==> src/rtl/lbm_field_reader.sv <==
// Sweeps every lattice cell, reads p/ux/uy from the field memories and streams
// them as three tagged words per cell over a valid/ready handshake.
module lbm_field_reader #(
    parameter int GRID_DIM      = 16*16,
    parameter int DATA_WIDTH    = 32,
    parameter int ADDRESS_WIDTH = $clog2(GRID_DIM)
) (
    input  logic                         CLOCK_50,
    input  logic                         RESET,
    input  logic                         start,
    input  logic                         abort,
    output logic                         mem_rd_en,
    output logic [ADDRESS_WIDTH-1:0]     mem_rd_addr,
    input  logic signed [DATA_WIDTH-1:0] p_mem_data_out,
    input  logic signed [DATA_WIDTH-1:0] ux_mem_data_out,
    input  logic signed [DATA_WIDTH-1:0] uy_mem_data_out,
    output logic signed [DATA_WIDTH-1:0] out_data,
    output logic [1:0]                   out_field,
    output logic                         out_valid,
    input  logic                         out_ready,
    output logic                         out_last,
    output logic                         busy,
    output logic                         done
);

    // state   | meaning
    // IDLE    | waiting for start
    // READ    | read strobe for the current cell
    // LATCH   | memory words arrive, captured at end of cycle
    // SEND_P  | streaming pressure word
    // SEND_UX | streaming x-velocity word
    // SEND_UY | streaming y-velocity word, advances cell or finishes
    typedef enum logic [2:0] {
        IDLE    = 3'd0,
        READ    = 3'd1,
        LATCH   = 3'd2,
        SEND_P  = 3'd3,
        SEND_UX = 3'd4,
        SEND_UY = 3'd5
    } state_t;

    localparam logic [ADDRESS_WIDTH-1:0] LAST_IDX = ADDRESS_WIDTH'(GRID_DIM - 1);

    state_t                         state_q, state_d;
    logic [ADDRESS_WIDTH-1:0]       index_q, index_d;
    logic signed [DATA_WIDTH-1:0]   p_q, p_d;
    logic signed [DATA_WIDTH-1:0]   ux_q, ux_d;
    logic signed [DATA_WIDTH-1:0]   uy_q, uy_d;
    logic                           done_q, done_d;

    always_ff @(posedge CLOCK_50) begin
        if (RESET) begin
            state_q <= IDLE;
            index_q <= '0;
            p_q     <= '0;
            ux_q    <= '0;
            uy_q    <= '0;
            done_q  <= 1'b0;
        end else begin
            state_q <= state_d;
            index_q <= index_d;
            p_q     <= p_d;
            ux_q    <= ux_d;
            uy_q    <= uy_d;
            done_q  <= done_d;
        end
    end

    always_comb begin
        state_d   = state_q;
        index_d   = index_q;
        p_d       = p_q;
        ux_d      = ux_q;
        uy_d      = uy_q;
        done_d    = 1'b0;
        mem_rd_en = 1'b0;
        out_valid = 1'b0;
        out_data  = '0;
        out_field = 2'd0;
        out_last  = 1'b0;

        case (state_q)
            IDLE: begin
                if (start && !abort) begin
                    state_d = READ;
                    index_d = '0;
                end
            end
            READ: begin
                mem_rd_en = 1'b1;
                state_d   = LATCH;
            end
            LATCH: begin
                p_d     = p_mem_data_out;
                ux_d    = ux_mem_data_out;
                uy_d    = uy_mem_data_out;
                state_d = SEND_P;
            end
            SEND_P: begin
                out_valid = 1'b1;
                out_data  = p_q;
                out_field = 2'd0;
                if (out_ready) state_d = SEND_UX;
            end
            SEND_UX: begin
                out_valid = 1'b1;
                out_data  = ux_q;
                out_field = 2'd1;
                if (out_ready) state_d = SEND_UY;
            end
            SEND_UY: begin
                out_valid = 1'b1;
                out_data  = uy_q;
                out_field = 2'd2;
                out_last  = (index_q == LAST_IDX);
                if (out_ready) begin
                    // Final cell finishes without touching index so it never wraps.
                    if (index_q == LAST_IDX) begin
                        state_d = IDLE;
                        done_d  = 1'b1;
                    end else begin
                        index_d = index_q + ADDRESS_WIDTH'(1);
                        state_d = READ;
                    end
                end
            end
            default: state_d = IDLE;
        endcase

        if (abort && state_q != IDLE) begin
            state_d = IDLE;
            index_d = index_q;
            done_d  = 1'b0;
        end
    end

    assign mem_rd_addr = index_q;
    assign busy        = (state_q != IDLE);
    assign done        = done_q;

endmodule

==> config.mk <==
export PLATFORM = ihp-sg13g2
export DESIGN_NAME = lbm_field_reader
export DESIGN_NICKNAME = d
export VERILOG_FILES = /design/src/rtl/lbm_field_reader.sv
export SDC_FILE = /design/constraint.sdc
export NUM_CORES = 1
export LEC_CHECK = 0
export ABC_AREA = 1
export BUFFER_PORTS_ARGS = -buffer_cell sg13g2_buf_2
export CORE_UTILIZATION = 54
export DETAILED_ROUTE_END_ITERATION = 8
export PLACE_DENSITY = 0.84
export SYNTH_ARGS = -nofsm -noshare
export SYNTH_HDL_FRONTEND = slang
export SYNTH_SLANG_ARGS = --single-unit
==> constraint.sdc <==
create_clock -name CLOCK_50 -period 1.2 [get_ports CLOCK_50]
set_input_delay 0.24 -clock CLOCK_50 [delete_from_list [all_inputs] [get_ports CLOCK_50]]
set_output_delay 0.24 -clock CLOCK_50 [all_outputs]
set_load 0.02 [all_outputs]
[After elaboration in Yosys (flattened, before gate mapping)]
Cells that the tools add are included.
Storage, ports and cells
  register bits after elaboration: 108
  bits in latches: 0
  bits in writable memories: 0
  memory bits (read-only): 0
  bits of input ports: 101
  memories kept: 0
Operators by class
  $add $sub $neg: 1
  multipliers: 0
  div/mod/pow operators: 0
  $lt $le $gt $ge: 0
  eq/ne operators: 11
  shifts and indexed selects: 0
  mux-type cells: 16
  bitwise operators: 3
  reductions and logical operators: 11
Operators with widths (count)
  $pmux 32 s3: 1
  $mux 8: 3
  $pmux 3 s6: 1
  $pmux 8 s2: 1
  $mux 3: 4
  $ne 2x2->1 const B: 5
  $add 8x1->8 const B: 1
  $eq 8x8->1 const B: 1
  $eq 3x2->1 const B: 2
  $eq 3x3->1 const B: 2
  $mux 1: 5
  $reduce_and 5->1: 1
  $pmux 2 s2: 1
  $reduce_and 4->1: 1
  $reduce_or 4->1: 1
  $eq 3x1->1 const B: 1
  $logic_not 3->1: 1
  $not 1->1: 3
  $reduce_bool 3->1: 1
  $reduce_or 3->1: 1
  $logic_and 1x1->1: 2
  $reduce_bool 2->1: 1
  $reduce_or 2->1: 1
  $logic_not 1->1: 1

[Longest topological paths before layout]
Gate-level depths: netlist of the first run.
  depth after elaboration: 4
  depth in mapped cells: 11
  mapped depth without buffers: 11

[Worst setup path after synthesis of the first run]
No wires, ideal clock.
  kind: flip-flop to output port
  from: register state_q[2]
  to: output port out_data[16]
  arrival: 0.915 ns
  required time: 0.960 ns
  slack: 0.045 ns
  cell stages (with the launch flop): 7
  buffers on the path: 2
  path through: dfrbpq_1 > inv_2 > nor3_2 > buf_1 > buf_2 > nand2_1 > nand3_1
Between the ends
  cells in the longest elaborated chain, start to end: 2
  elaborated cells between the ends (all ways): 4
  those cells by class: eq/ne: 3; mux: 1
Ends and longest elaborated chain
  from (decl): line 44  | state_t state_q, state_d;
  from (signal assigned): line 60  | state_q <= state_d;
  $eq 3x3->1 / $eq 3x2->1 (equally long branches): line 82  | case (state_q)
  $pmux 32 s3 (*): line 82
  to (decl): line 17  | output logic signed [DATA_WIDTH-1:0] out_data,
Mark *: on every way between the ends. The rest lies on a longest branch, timed or not.

[Worst setup path after layout of the first run]
  from: register state_q[0]
  to: output port out_data[19]
The elaborated chain is that of the path after synthesis.

==> results of run 1 <==
per-stage QoR:
stage / setup TNS (ns) / util / worst slack [ns]
5_1_grt: -17.98 / 0.780 / -0.478
4_1_cts: -10.28 / 0.753 / -0.264
3_3_place_gp: 0 / 0.702 / 0.0337
3_5_place_dp: -0.0807 / 0.702 / -0.0254
6_report: -14.38 / 0.780 / -0.397
2_1_floorplan: 0 / - / 0.0449
repair_timing:
item	4_1_cts	5_1_grt
gates resized for setup	56	69
pin swaps	18	22
setup buffers	16	13
endpoints found under the hold margin	0	0
endpoints found under the setup margin	36	120
cloned	0	0
routing by layer:
metal,share of wire,wire (µm),up-vias,global-route usage
Metal5,0.00072,17,-,0
Metal4,0.069,1630,2,0.00301
Metal3,0.37,8850,251,0.145
Metal2,0.56,13100,2415,0.280
Metal1,-,-,2833,-
state kept, by name, summed over array words and instances (netlist names):
register,count
done,1
uy_q,32
state_q,3
p_q,32
ux_q,32
mem_rd_addr,8
report_power, final:
group / switching (mW) / internal, mW
Sequential: 0.457 / 6.47
Combinational: 1.89 / 1.63
Clock: 0.869 / 1.02
Total: 3.22 / 9.12
area by class of cell:
class	count	area share
repair buffers	261	0.213
tie cells	108	0.0567
multi-input cells	402	0.266
inverters	121	0.0508
clock buffers	17	0.0284
flip-flops and latches	108	0.383
clock inverters	4	0.00158
cell families (layout without fill, tap and decap cells):
group	count (synthesis)	count (layout)	synth area share
AND/OR/NAND/NOR	202	202	0.170
AO/OA/AOI/OAI	200	200	0.185
buffers and inverters	165	403	0.103
flip-flops	108	108	0.541
other	1	108	0.000742
cell usage after synthesis:
cell type	instances	area (µm²)
inv_1	117	637
nand2_1	116	842
dfrbpq_1	108	5290
a21oi_1	101	916
o21ai_1	99	898
nand3_1	44	399
buf_1	37	269
nor2_2	9	98.0
nand2_2	7	76.2
nor2b_1	7	63.5
buf_2	6	54.4
nor2_1	6	43.5
nor3_1	6	54.4
inv_2	4	29.0
nor3_2	3	49.0
nand2b_1	2	18.1
buf_4	1	14.5
nand4_1	1	10.9
nor4_1	1	10.9
tiehi	1	7.26
worst min-delay path: stages:
cell and delay [ns]:
buf_2 0.06, o21ai_1 0.08, a21oi_1 0.03
worst paths after layout:
path,cells past startpoint,endpoint,slack (ns),from
worst min-delay path,3,ux_q[16],0.10,ux_mem_data_out[16]
worst min register to register,2,ux_q[5],0.29,ux_q[5]
worst max-delay path,10,out_data[19],-0.40,state_q[0]
worst max register to register,15,mem_rd_addr[0],-0.26,state_q[0]
==> flow_summary.ini, run 1 <==
[timing]
fmax_ghz = 0.626
rsz0062_at_grt = true
fin_crit_ns = 1.60
drv_fanout = 1
slew_viol_final = 0
finalSetupViolCount = 49
hold_violations = 0
max-slew-margin-rel = 0.910
hold_slack_ns = 0.100
worst_slack_ns = -0.397
skew_ns = 0.00694
timing.final.crit_share = 1.33
worstMarginPinSlew_ns = 0.225

[route]
ant_nets = 0
wl_um = 23600
vias_per_cell = 5.39
drc = 0
firstDrtPassIters = 4
wl_per_cell_um = 23.2
drtIter0Drc = 368
vias = 5501

[global_routing]
grt_overflow = 0
grt_max_degree = 17
grt_pass1_vias = 5232
antenna_found_initial = 0
grt_pass1_wl_um = 33800
track_usage = 0.103

[job]
maxCapViolCount = 0

[setup_path]
critPathCaptureType = primary output
arrival_ns = 1.36
critPathBufInv = 6
required_ns = 0.96
startpoint_type = flop
critPathMaxStageDelay_ns = 0.21
cp_cell_sequence = buf_8 -> nor2_2 -> buf_2 -> nand2_2 -> inv_4 -> buf_16 -> buf_8 -> nand2_1 -> nand3_1 -> buf_2
cp_max_fo = 5
cp_top_family = buffers and inverters
crit_slowest_cell = dfrbpq_2
crit_type = flop to primary output

[place]
dpl.hpwl_um = 16400
place.gp.congestion = 0.518
place_inst = 978
portBuffers = 147
placedInstanceArea_um2 = 12400

[floorplanning]
num_rows = 35
dieArea_um2 = 28800
nWellTaps = 0
die_w_um = 170
start_util = 0.552
io_pins = 148
die_h_um = 170
core_area_um2 = 17700

[layout]
fin_area_um2 = 13800
fillCellCount = 718
final_cell_mix = buf_2, inv_1, tiehi
seqCellArea_um2 = 5300
nets = 1120
drive_gt1_frac = 0.302
final_common_cell = buf_2
final_cell_count_no_fill = 1021
syn_to_final_growth_pct = 41.3
antennaDiodeCount = 0
multi_input_area_um2 = 3680

[run_status]
status = finished, violations left
violations = fanout limit, setup timing

[cts]
cts_tree = done
cts_hold_buf = 0
htree_levels = 4
clk_pin_slew_ns = 0.04
clock-sinks = 108
clk_latency_ns = 0.34
cts_buffer_depth = 2
cts_buffers = 17
clockRootBuffer = buf_4

[pwr]
leakage_nw = 357
p_total_mw = 12.3
peakVddDrop_mv = 11.5
p_per_area_nw_per_um2 = 892

[logic_synthesis]
ys_types = 20
synth_area_um2 = 9780
ys_seq_area_frac = 0.541
avgSynthCellArea_um2 = 14.5
ys.warnings.count = 1
synth_cells = 676
ys_ff_latch = 108

[worst_hold_path]
min_path_type = input port to flop
Note: power is estimated with default switching activity, not from simulation.
==> inputs of run 2 (changes only) <==
ABC_AREA = default   (was 1)
SETUP_SLACK_MARGIN = 0.5   (was default)
==> flow_summary.ini, run 2 <==
[run_status]
status = finished, violations left
violations = fanout limit, setup timing

[layout]
final_cell_mix = nand2_2, buf_2, tiehi
antennaDiodeCount = 0
fin_area_um2 = 17000
nets = 1154
largestRegisters = p_q: 32 flops, ux_q: 32 flops, uy_q: 32 flops
fillCellCount = 351
drive_gt1_frac = 0.537
final_cell_count_no_fill = 1066
multi_input_area_um2 = 5340
syn_to_final_growth_pct = 66.8
seqCellArea_um2 = 5310
fin_util = 0.937
final_common_cell = nand2_2

[cts]
clockRootBuffer = buf_4
clk_latency_ns = 0.35
clock-sinks = 108
cts_buffers = 17
cts_tree = done
cts_buffer_depth = 2
clk_pin_slew_ns = 0.04
htree_levels = 4
cts_hold_buf = 0

[timing]
max-slew-margin-rel = 0.887
drv_fanout = 1
finalSetupViolCount = 119
fmax_ghz = 0.633
skew_ns = 0.00834
fin_crit_ns = 1.58
rsz0062_at_grt = true
hold_violations = 0
slew_viol_final = 0
worst_slack_ns = -0.379
hold_slack_ns = 0.0543
worstMarginPinSlew_ns = 0.284
timing.final.crit_share = 1.32
setup_tns_ns = -13.85

[floorplanning]
start_util = 0.562
io_pins = 148
die_h_um = 172
num_rows = 35
core_area_um2 = 18100
nWellTaps = 0
die_w_um = 172
dieArea_um2 = 29700

[pwr]
seq_power_share = 0.624
peakVddDrop_mv = 12.7
sw_frac_of_total = 0.193
p_sw_mw = 1.54
p_total_mw = 7.96
p_int_mw = 6.42
pwr-share-comb = 0.096
p_per_area_nw_per_um2 = 469
clock_power_share = 0.279
leakage_nw = 290

[place]
dpl.hpwl_um = 18700
place_inst = 959
dp_worst_setup_slack_ns = -0.135
portBuffers = 147
place.gp.congestion = 0.549
placedInstanceArea_um2 = 12900

[global_routing]
antenna_found_initial = 0
use_metal2 = 0.433
track_usage = 0.155
grt_overflow = 0
grt_max_degree = 17
grt_pass1_vias = 6682
grt_pass1_wl_um = 51200
metal3_usage = 0.195
grt_use_metal4 = 0.0218
grt.busiest_layer = Metal2

[route]
firstDrtPassIters = 5
ant_nets = 0
wl_um = 40500
vias_per_cell = 6.85
vias = 7299
wl_per_cell_um = 38.0
drtIter0Drc = 918
drc = 0

[setup_path]
startpoint_type = flop
crit_slowest_cell = dfrbpq_2
critPathBufInv = 4
critPathCaptureType = primary output
cp_top_family = buffers and inverters
required_ns = 0.96
cp_cell_sequence = nand2_2 -> nor2_2 -> buf_2 -> buf_8 -> buf_8 -> nand2_1 -> o21ai_1 -> buf_2
critPathMaxStageDelay_ns = 0.22
cp_max_fo = 7
crit_type = flop to primary output
arrival_ns = 1.34

[logic_synthesis]
yosysMostFrequentCell = nand2_1
ys_ff_latch = 108
ys_seq_area_frac = 0.520
ys.warnings.count = 1
synth_top_area_cell = dfrbpq_1
ys_types = 28
avgSynthCellArea_um2 = 15.1
ys_top_cells_by_area = dfrbpq_1, nand2_1, a21oi_1
synth-main-ff-cell = dfrbpq_1
synth_area_um2 = 10200
synth_common_cells = nand2_1, a21oi_1, dfrbpq_1
synth_cells = 673
yosys.area.top_type_share = 0.520

[job]
maxCapViolCount = 0

[worst_hold_path]
min_path_type = input port to flop
[run 2: final timing paths]
check | start | endpoint | slack (ns) | cells after the start
max | state_q[1] | out_data[28] | -0.38 | 8
min | ux_mem_data_out[8] | ux_q[8] | 0.05 | 3
max reg2reg | state_q[1] | mem_rd_addr[5] | -0.14 | 8
min reg2reg | uy_q[16] | uy_q[16] | 0.31 | 2
[run 2: worst register-to-register path, delay by kind of cell, from the launching register on]
kind | cells | stage delay [ns]
and+or+nand+nor | 1 | 0.18
AOI/OAI and AO/OA | 2 | 0.26
buffers and inverters | 5 | 0.52
DFF | 1 | 0.21
[run 2: metal layers]
metal	wire [µm]	part of all wire
Metal2	19500	0.48
Metal3	14300	0.35
Metal4	6670	0.16
Metal5	102	0.0025
[run 2: power groups by stage]
stage                     logic (mW)  registers [mW]  clock network (mW)
after global placement         0.414            5.01                   0
final                          0.765            4.97                2.22
after global routing           0.799            4.96                2.33
after CTS                      0.657            4.96                2.06
after detailed placement       0.426            5.02                   0
after floorplan                0.280            5.01                   0
[run 2: logic make-up (layout without fill, tap and decap cells)]
logic type / Yosys count / after routing / synth area share
and+or+nand+nor: 308 / 308 / 0.239
AOI/OAI and AO/OA: 186 / 186 / 0.171
DFF: 108 / 108 / 0.520
buffers and inverters: 70 / 356 / 0.0699
other: 1 / 108 / 0.000714
[run 2: what timing repair did]
item                       CTS  global route
pin swaps                   90            11
gates resized for setup    355            43
hold endpoints to repair     0             0
setup endpoints to repair  155           155
setup buffers               57            18
[run 2: final cells by class]
| type | instances | share of cell area |
|---|---|---|
| Clock buffer | 28 | 0.0278 |
| Timing Repair Buffer | 311 | 0.292 |
| Multi-Input combinational cell | 494 | 0.315 |
| Clock inverter | 4 | 0.00128 |
| Tie cell | 108 | 0.0462 |
| Inverter | 13 | 0.00535 |
| Sequential cell | 108 | 0.313 |
==> inputs of run 3 (changes only) <==
CORE_MARGIN = 25   (was default)
CORE_UTILIZATION = 40   (was 54)
PLACE_DENSITY = 0.65   (was 0.84)
==> flow_summary.ini, run 3 (synthesis results as in run 2) <==
[pwr]
p_sw_mw = 1.41
sw_frac_of_total = 0.160
seq_power_share = 0.565
p_int_mw = 7.39
leakage_nw = 637
p_per_area_nw_per_um2 = 515
p_total_mw = 8.81
clock_power_share = 0.361
peakVddDrop_mv = 10.8
pwr-share-comb = 0.074

[route]
ant_nets = 0
vias = 5540
firstDrtPassIters = 4
wl_um = 26300
wl_per_cell_um = 25.0
drtIter0Drc = 216
drc = 0
vias_per_cell = 5.27

[worst_hold_path]
hold_path_end = p_q[19]
hp-start = p_mem_data_out[19]
hold_path_depth = 3
min_path_type = input port to flop

[job]
maxCapViolCount = 0

[setup_path]
arrival_ns = 1.17
reg2regPathDepth = 11
critPathLaunch = state_q[0]
critPathCaptureType = primary output
crit_type = flop to primary output
reg2reg_from = state_q[2]
startpoint_type = flop
reg2reg_to = ux_q[6]
ff2ff_setup_slack_ns = 0.02
cp_max_fo = 5
required_ns = 0.96

[layout]
syn_to_final_growth_pct = 68.0
fillCellCount = 1137
largestRegisters = p_q: 32 flops, ux_q: 32 flops, uy_q: 32 flops
fin_area_um2 = 17100
fin_util = 0.694
drive_gt1_frac = 0.540
final_common_cell = nand2_2
nets = 1140
antennaDiodeCount = 0
final_cell_mix = nand2_2, buf_2, tiehi

[place]
dp_worst_setup_slack_ns = -0.0734
portBuffers = 147
placedInstanceArea_um2 = 13100
dpl.hpwl_um = 19600
place.gp.congestion = 0.528

[global_routing]
grt_pass1_vias = 5892
antenna_found_initial = 0
grt_overflow = 0
grt_pass1_wl_um = 39700
grt_max_degree = 17
track_usage = 0.0776

[floorplanning]
io_pins = 148
die_w_um = 209
dieArea_um2 = 43900
num_rows = 41
core_area_um2 = 24600
nWellTaps = 0
die_h_um = 209
start_util = 0.413

[timing]
slew_viol_final = 0
finalSetupViolCount = 37
fin_crit_ns = 1.41
drv_fanout = 1
worstMarginPinSlew_ns = 0.253
worst_slack_ns = -0.211
rsz0062_at_grt = true
skew_ns = 0.00413
max-slew-margin-rel = 0.899
fmax_ghz = 0.709
hold_violations = 0
timing.final.crit_share = 1.18

[cts]
clockRootBuffer = buf_8
cts_tree = done
clk_latency_ns = 0.30
cts_buffers = 17
cts_buffer_depth = 2
clock-sinks = 108
htree_levels = 4
clk_pin_slew_ns = 0.03

[run_status]
status = finished, violations left
violations = fanout limit, setup timing
-- run 3: cell types whose count changed in the layout (fill, tap and decap cells not counted), sizes merged --
cell	previous run	this run
buf	339	325
-- run 3: what timing repair did --
action / CTS / global route
setup buffers: 41 / 14
setup endpoints to repair: 155 / 155
gates cloned: 0 / 0
pin swaps: 73 / 28
hold endpoints to repair: 0 / 0
gates resized for setup: 283 / 74
hold buffers: 0 / 0
-- run 3: routing by layer --
metal	GRT usage	up-vias	wire [µm]
Metal5	0	-	0
Metal4	0.000294	0	354
Metal3	0.125	78	11600
Metal2	0.192	2507	14400
Metal1	-	2955	-
-- run 3: worst max path at each step --
| stage | to | slack, ns | depth (start not counted) |
|---|---|---|---|
| 6_report | out_data[31] | -0.21 | 7 |
| 5_1_grt | out_data[17] | -0.29 | 7 |
| 4_1_cts | out_data[5] | -0.20 | 7 |
| 3_5_place_dp | ux_q[31] | -0.07 | 7 |
| 3_3_place_gp | out_data[14] | 0.02 | 6 |
| 2_1_floorplan | done | 0.17 | 4 |
-- run 3: layout make-up --
| cell class | instances | area, µm² | area share |
|---|---|---|---|
| multi-input cells | 494 | 5360 | 0.314 |
| inverters | 13 | 88.9 | 0.00520 |
| repair buffers | 297 | 4700 | 0.275 |
| tie cells | 108 | 784 | 0.0459 |
| clock buffers | 28 | 829 | 0.0485 |
| flip-flops and latches | 108 | 5310 | 0.311 |
| clock inverters | 4 | 21.8 | 0.00127 |
-- run 3: critical path: stages (launching register included) --
cell	delay, ns
dfrbpq_2	0.22
nand2_2	0.08
nor2_2	0.13
buf_8	0.12
buf_8	0.07
nand2_2	0.04
o21ai_1	0.06
buf_2	0.15
-- run 3: metrics by stage --
step	instances	TNS, ns	hold slack, ns
floorplan	780	0	0.276
global placement	964	0	0.280
detailed placement	965	-0.406	0.285
CTS	1038	-6.29	0.0850
global route	1052	-10.57	0.0785
finish	1052	-6.49	0.106
-- run 3: power by group through the flow --
stage / sequential [mW] / clock [mW] / combinational (mW)
after global routing: 4.98 / 3.36 / 0.700
final: 4.98 / 3.18 / 0.650
after CTS: 4.97 / 3.23 / 0.605
after global placement: 5.02 / 0 / 0.425
after detailed placement: 5.02 / 0 / 0.429
after floorplan: 5.01 / 0 / 0.280
